**src/rtl/debug_led_bank.sv**
```systemverilog
// Multi-channel debug indicator: edge-detected events drive LEDs in stretch,
// sticky, toggle or blink mode, each channel with a saturating event counter.
module debug_led_bank #(
    parameter int unsigned CHANNELS   = 8,
    parameter int unsigned HOLD_TICKS = 2,
    parameter int unsigned CNT_W      = 8
) (
    input  logic                      clk,
    input  logic                      resetN,
    input  logic                      tick,
    input  logic [CHANNELS-1:0]       event_in,
    input  logic [1:0]                mode,
    input  logic                      clear,
    output logic [CHANNELS-1:0]       led_out,
    output logic [CHANNELS*CNT_W-1:0] event_cnt,
    output logic                      any_active
);

    localparam int unsigned TW = $clog2(HOLD_TICKS + 1);
    localparam logic [TW-1:0]    HOLD    = TW'(HOLD_TICKS);
    localparam logic [CNT_W-1:0] CNT_MAX = '1;

    localparam logic [1:0] MODE_STRETCH = 2'b00;
    localparam logic [1:0] MODE_STICKY  = 2'b01;
    localparam logic [1:0] MODE_TOGGLE  = 2'b10;
    localparam logic [1:0] MODE_BLINK   = 2'b11;

    logic [CHANNELS-1:0] prev;
    logic [CHANNELS-1:0] evt;
    logic [CHANNELS-1:0] latch;
    logic [TW-1:0]       timer [CHANNELS];
    logic [CNT_W-1:0]    cnt   [CHANNELS];
    logic                phase;

    assign evt = event_in & ~prev;

    // Edge-detect history and shared blink phase; neither is touched by clear
    always_ff @(posedge clk or negedge resetN) begin
        if (!resetN) begin
            prev  <= '0;
            phase <= 1'b1;
        end else begin
            prev <= event_in;
            if (tick) begin
                phase <= ~phase;
            end
        end
    end

    // Per-channel hold timer, latch and saturating counter
    always_ff @(posedge clk or negedge resetN) begin
        if (!resetN) begin
            latch <= '0;
            for (int unsigned i = 0; i < CHANNELS; i++) begin
                timer[i] <= '0;
                cnt[i]   <= '0;
            end
        end else begin
            for (int unsigned i = 0; i < CHANNELS; i++) begin
                if (clear) begin
                    timer[i] <= '0;
                    latch[i] <= 1'b0;
                    cnt[i]   <= '0;
                end else begin
                    // Reload beats a coincident tick so the new hold is full length
                    if (evt[i]) begin
                        timer[i] <= HOLD;
                    end else if (tick && (timer[i] != '0)) begin
                        timer[i] <= timer[i] - TW'(1);
                    end

                    if (evt[i] && (mode == MODE_STICKY)) begin
                        latch[i] <= 1'b1;
                    end else if (evt[i] && (mode == MODE_TOGGLE)) begin
                        latch[i] <= ~latch[i];
                    end

                    if (evt[i] && (cnt[i] != CNT_MAX)) begin
                        cnt[i] <= cnt[i] + CNT_W'(1);
                    end
                end
            end
        end
    end

    // LED view follows the live mode without altering stored state
    always_comb begin
        led_out = '0;
        for (int unsigned i = 0; i < CHANNELS; i++) begin
            case (mode)
                MODE_STRETCH: led_out[i] = (timer[i] != '0);
                MODE_STICKY:  led_out[i] = latch[i];
                MODE_TOGGLE:  led_out[i] = latch[i];
                MODE_BLINK:   led_out[i] = (timer[i] != '0) & phase;
                default:      led_out[i] = 1'b0;
            endcase
        end
    end

    always_comb begin
        event_cnt = '0;
        for (int unsigned i = 0; i < CHANNELS; i++) begin
            event_cnt[i*CNT_W +: CNT_W] = cnt[i];
        end
    end

    assign any_active = |led_out;

endmodule

```
**config.mk**
```make
export PLATFORM = ihp-sg13g2
export DESIGN_NAME = debug_led_bank
export DESIGN_NICKNAME = d
export VERILOG_FILES = /design/src/rtl/debug_led_bank.sv
export SDC_FILE = /design/constraint.sdc
export NUM_CORES = 1
export LEC_CHECK = 0
export BUFFER_PORTS_ARGS = -buffer_cell sg13g2_buf_1
export CAP_MARGIN = 20
export CORE_ASPECT_RATIO = 0.6
export CORE_UTILIZATION = 30
export CTS_BUF_LIST = sg13g2_buf_8 sg13g2_buf_16
export CTS_CLUSTER_DIAMETER = 50
export DETAILED_ROUTE_END_ITERATION = 8
export GPL_TIMING_DRIVEN = 1
export PLACE_DENSITY = 0.47
export REMOVE_ABC_BUFFERS = 1
export SYNTH_ARGS = -nofsm -noshare
export SYNTH_HDL_FRONTEND = slang
export SYNTH_SLANG_ARGS = --single-unit
```
**constraint.sdc**
```tcl
create_clock -name clk -period 2.7 [get_ports clk]
set_input_delay 0.27 -clock clk [delete_from_list [all_inputs] [get_ports clk]]
set_output_delay 0.27 -clock clk [all_outputs]
set_load 0.02 [all_outputs]
```
==> summary.txt, run 1 <==
status -> complete, but fails checks
failing checks -> max-fanout violations
row count -> 34
# Taps -> 0
total gr overflow -> 0
Total Wirelength -> 18600 um
CP arrival -> 1.25 ns
flop and latch count out of synthesis -> 97
syn avg cell area -> 16.2 um^2
Final Wtd Congestion -> 0.479
worst hold-check path type -> primary input to register
Static Leak -> 1170 nW
# diodes -> 0
number of gates resized after cts -> 0
skew final -> 0.00450 ns
worst hold slack -> 0.0786 ns
Setup Buffers After CTS -> 0
Tcrit/Tclk final -> 56.2%
DR vias -> 4150
Final Max Tran Viols -> 0
CP max FO -> 8
layout cell share with drive strength beyond 1 -> 4.59%
Cell Pwr Density -> 342 mW/mm^2
post-synth cell types -> 29
number of DRC markers in iteration 0 -> 157
post-synthesis instance total -> 546
clk buf depth -> 2
Peak VDD IR -> 4.07 mV
Clock transition at path regs -> 0.03 ns
area delta synth->final -> 17.3%
antenna violations before repair -> 0
Post-CTS Hold Fix Bufs -> 0
worst endpoint required time -> 2.43 ns
pins over their fanout limit -> 1
TritonCTS clock tree -> built
DRT antenna net count -> 0
Port-buffer cells -> 86
core area -> 0.0284 mm^2
DR WL Metal3 -> 9070 um
# Max-Cap Violations -> 0
Hold Fails Final Rpt -> 0
clock net sink count -> 97
Root Driver -> buf_8
DR vias/cell -> 6.14
most common cell after layout, fill and taps aside -> buf_1
DRT Pass-1 Iters -> 4
DR top layer -> Metal4
Post-DP Area -> 0.00954 mm^2
crit end category -> output port
yosys warns -> 1
Final #Nets -> 677
area of the die -> 0.0431 mm^2
first-pass GRT wire length -> 29500 um
nature of the critical path startpoint -> primary input
Initial Util -> 31.1%
sequential share of the synthesized area -> 53.7%
wl on Metal2 -> 9420 um
setup-violating endpoint count in the final report -> 0
f_max -> 659 MHz
Tmin final -> 1.52 ns
H-tree levels -> 4
WL per Instance -> 27.5 um
# IOs -> 87
Slew HR -> 86.0%
Die H -> 168 um
chip width -> 257 um
Total GRT Usage -> 5.87%
DR WL Metal4 -> 115 um
DRC -> 0
Worst Slack Setup Final -> 1.18 ns
CTS buffer count -> 17
Worst Max-Slew Pin Slew -> 0.350 ns
vias in the first global route -> 4360
Worst-Skew Late Latency -> 0.30 ns
largest net degree at the start of global routing -> 17
DP HPWL -> 14400 um
final setup TNS -> 0 ns
Cell Area, Synth -> 0.00885 mm^2
commonest non-fill, non-tap cells in the layout -> 120 x buf_1, 97 x dfrbpq_1, 73 x a21oi_1
Place WS -> 1.14 ns
fin area -> 0.0104 mm^2
RSZ-0062 raised after global routing -> false
critical path class -> primary input to output port
==> per-stage QoR <==
stage | utilization, % | power, mW | std cells
floorplan | - | 2.11 | 524
global placement | 33.6 | 2.20 | 644
detailed placement | 33.6 | 2.20 | 644
CTS | 36.5 | 3.58 | 676
global route | 36.5 | 3.66 | 676
finish | 36.5 | 3.55 | 676
==> worst paths after layout <==
check                               from             to  slack (ns)  depth (start not counted)
max                              mode[0]     led_out[0]        1.18                          7
min                          event_in[7]        prev[7]        0.08                          1
max reg2reg                event_cnt[16]  event_cnt[19]        1.61                          4
min reg2reg                        phase          phase        0.29                          1
max in group asynchronous         resetN   event_cnt[3]        1.67                          4
min in group asynchronous         resetN  event_cnt[60]        0.26                          1
==> registers in the layout, summed over array words and instances (netlist names) <==
name       count
event_cnt     64
phase          1
timer         16
latch          8
prev           8
==> layer usage <==
layer | vias up | global-route usage (%)
Metal1 | 2223 | -
Metal2 | 1900 | 13.3
Metal3 | 27 | 10.4
Metal4 | 0 | 0
Metal5 | - | 0
==> cell type report <==
cell class | count | area (um^2)
fillers | 1844 | 18100
flip-flops and latches | 97 | 4750
multi-input cells | 399 | 3770
repair buffers | 120 | 871
clock buffers | 17 | 749
inverters | 28 | 152
clock inverters | 15 | 81.6
==> power by group <==
part,switching [mW],internal [mW],total (mW)
Clock,0.463,0.903,1.37
Sequential,0.0249,1.99,2.01
Combinational,0.112,0.0550,0.167
Total,0.600,2.95,3.55
==> cells in the mapped netlist <==
master    count  share of area (%)
nand2b_1     11                1.1
nand2_1      26                2.1
nor2_2        1               0.12
mux2_1        4               0.82
nand2_2       1               0.12
nor4_1        9                1.1
nor4_2        2               0.49
nor2b_2       4               0.57
xor2_1        1               0.16
a22oi_1       1               0.12
nor2b_1      37                3.8
nor3_1       43                4.4
and4_1       13                2.1
o21ai_1      32                3.3
a21oi_1      73                7.5
buf_2         8               0.82
and3_1        8                1.1
nand3b_1      8                1.1
or2_1        10                1.0
xnor2_1       3               0.49
buf_1        14                1.1
a221oi_1      1               0.16
nand4_1       6               0.74
dfrbpq_1     97                 54
and2_1       12                1.2
inv_1        28                1.7
nand3_1      24                2.5
nor3_2        6                1.1
nor2_1       63                5.2
==> cells by family (layout without fill, tap and decap cells) <==
group                  Yosys count  in the layout  synth area share (%)
multiplexers                     4              4                 0.821
XOR/XNOR                         4              4                 0.656
buffers and inverters           50            180                  3.69
AND/OR/NAND/NOR                284            284                  30.1
flip-flops                      97             97                  53.7
AO/OA/AOI/OAI                  107            107                  11.1
==> worst max-delay path: stages <==
cell and delay [ns]:
buf_1 0.10, buf_1 0.19, nand2b_1 0.12, nand2_1 0.25, nand2_1 0.10, o21ai_1 0.08
buf_1 0.14
(Power assumes the default switching activity.)
==> run 2: changes to the inputs <==
==> constraint.sdc (replaced) <==
create_clock -name clk -period 1.59 [get_ports clk]
set_input_delay 0.159 -clock clk [delete_from_list [all_inputs] [get_ports clk]]
set_output_delay 0.159 -clock clk [all_outputs]
set_load 0.02 [all_outputs]
==> run 2 against run 1 <==
  * The flow still finishes with violations (max-fanout violations)
  * Critical path depth shrank 2
  * Sequential share of layout area shrank 0.80 points
  * Flip-flop and latch count is the same
  * Clock power grew 69%
  * Routed wire length shrank 0.66%
  * Combinational power grew 81%
  * Clock skew is essentially flat
  * Via count is essentially flat
  * Die area is the same
  * Critical path type is now register to output port
  * Critical endpoint is now any_active
  * Largest power group unchanged
==> summary.txt, run 2 (synthesis gave the netlist of run 1 again) <==
nature of the critical path startpoint -> register
Final Max Tran Viols -> 0 (unchanged)
# Max-Cap Violations -> 0 (unchanged)
Final #Nets -> 688 (+1.6%)
Setup Buffers After CTS -> 0 (unchanged)
chip width -> 257 um (unchanged)
first-pass GRT wire length -> 28800 um (-2.6%)
setup-violating endpoint count in the final report -> 0 (unchanged)
critical path class -> register to output port
worst hold slack -> 0.128 ns (+0.0498 ns)
crit end category -> output port
DR vias -> 4152 (+0.048%)
CP arrival -> 1.20 ns (-0.05 ns)
pins over their fanout limit -> 1 (unchanged)
placed cells -> 647 (+0.47%)
DRC -> 0 (unchanged)
layout cell share with drive strength beyond 1 -> 5.53% (+0.95 points)
clock net sink count -> 97 (unchanged)
skew final -> 0.00426 ns (-0.000246 ns)
Tcrit/Tclk final -> 85.7%
total gr overflow -> 0 (unchanged)
vias in the first global route -> 4352 (-0.18%)
worst hold-check path type -> primary input to register
number of DRC markers in iteration 0 -> 112 (-29%)
clk buf depth -> 2 (unchanged)
Total GRT Usage -> 5.69% (-0.18 points)
H-tree levels -> 4 (unchanged)
Peak VDD IR -> 6.12 mV (+50%)
Worst-Skew Late Latency -> 0.29 ns (about the same)
DP HPWL -> 14400 um (about the same)
Post-Layout Cell Count -> 687 (+1.6%)
f_max -> 734 MHz
Clock transition at path regs -> 0.03 ns (about the same)
DR vias/cell -> 6.04 (-1.6%)
Worst Max-Slew Pin Slew -> 0.336 ns (-0.0144 ns)
# diodes -> 0 (unchanged)
max reg flops -> 64 (unchanged)
failing checks -> max-fanout violations
Slew HR -> 86.6% (+0.58 points)
CTS buffer count -> 17 (unchanged)
Final Wtd Congestion -> 0.481 (+0.33%)
row count -> 34 (unchanged)
DRT Pass-1 Iters -> 5 (+1)
commonest non-fill, non-tap cells in the layout -> 116 x buf_1, 97 x dfrbpq_1, 73 x a21oi_1
largest net degree at the start of global routing -> 17 (unchanged)
Root Driver -> buf_8
area delta synth->final -> 19.4%
number of gates resized after cts -> 0 (unchanged)
TritonCTS clock tree -> built
# IOs -> 87 (unchanged)
WL per Instance -> 26.9 um (-2.2%)
# Taps -> 0 (unchanged)
Total Wirelength -> 18500 um (-0.66%)
worst endpoint required time -> 1.43 ns (-1.00 ns)
Port-buffer cells -> 86 (unchanged)
Initial Util -> 31.1% (unchanged)
area of the die -> 0.0431 mm^2 (unchanged)
RSZ-0062 raised after global routing -> false
final setup TNS -> 0 ns (unchanged)
Worst Slack Setup Final -> 0.228 ns (-0.955 ns)
Hold Fails Final Rpt -> 0 (unchanged)
Place WS -> 0.334 ns (-0.809 ns)
most common cell after layout, fill and taps aside -> buf_1
Post-CTS Hold Fix Bufs -> 8 (+8)
core area -> 0.0284 mm^2 (unchanged)
antenna violations before repair -> 0 (unchanged)
status -> complete, but fails checks
CP max FO -> 5 (-3)
DRT antenna net count -> 0 (unchanged)
Static Leak -> 1160 nW (-0.65%)
Die H -> 168 um (unchanged)
Tmin final -> 1.36 ns
Cell Pwr Density -> 571 mW/mm^2 (+67%)
==> run 2: cell types whose count changed in the layout (fill, tap and decap cells not counted) <==
cell	previous run	this run
buf_4	0	1
buf_1	120	116
buf_8	1	2
buf_2	0	5
dlygate4sd3_1	0	8
==> run 2: path summary, 6_finish.rpt <==
kind                          startpoint             to  slack, ns  cells past startpoint
setup reg to reg           event_cnt[16]  event_cnt[19]       0.50                      4
max in group asynchronous         resetN  event_cnt[27]       0.91                      3
hold / removal                   mode[0]       latch[5]       0.13                      3
min in group asynchronous         resetN   event_cnt[5]       0.33                      2
hold reg to reg                    phase          phase       0.29                      1
setup / recovery                timer[6]     any_active       0.23                      5
==> run 2: metrics by stage <==
stage | utilization (%) | area, um^2 | total power, mW
after floorplan | - | 8670 | 3.58
after global placement | 33.7 | 9600 | 3.75
after detailed placement | 33.7 | 9600 | 3.75
after CTS | 37.1 | 10600 | 6.11
after global routing | 37.1 | 10600 | 6.23
final | 37.1 | 10600 | 6.03
==> run 2: worst max-delay path: stages (launching register included) <==
cell	delay, ns
dfrbpq_1	0.20
nor4_1	0.21
nand4_1	0.18
a21oi_1	0.11
nand2_1	0.08
buf_1	0.13
==> run 2: metal layers <==
| metal | vias to the layer above | track usage [%] | routed length (um) |
|---|---|---|---|
| Metal4 | 0 | 0 | 109 |
| Metal2 | 1894 | 12.6 | 9200 |
| Metal3 | 29 | 10.4 | 9170 |
| Metal5 | - | 0 | 0 |
| Metal1 | 2229 | - | - |
==> run 2: area by class of cell <==
cell class,instances,area [um^2]
multi-input cells,399,3770
repair buffers,131,1060
clock buffers,17,749
fillers,1823,17900
clock inverters,15,81.6
flip-flops and latches,97,4750
inverters,28,152
==> run 2: where the power goes <==
part / switching (mW) / internal (mW)
Sequential: 0.0420 / 3.38
Clock: 0.774 / 1.53
Combinational: 0.192 / 0.109
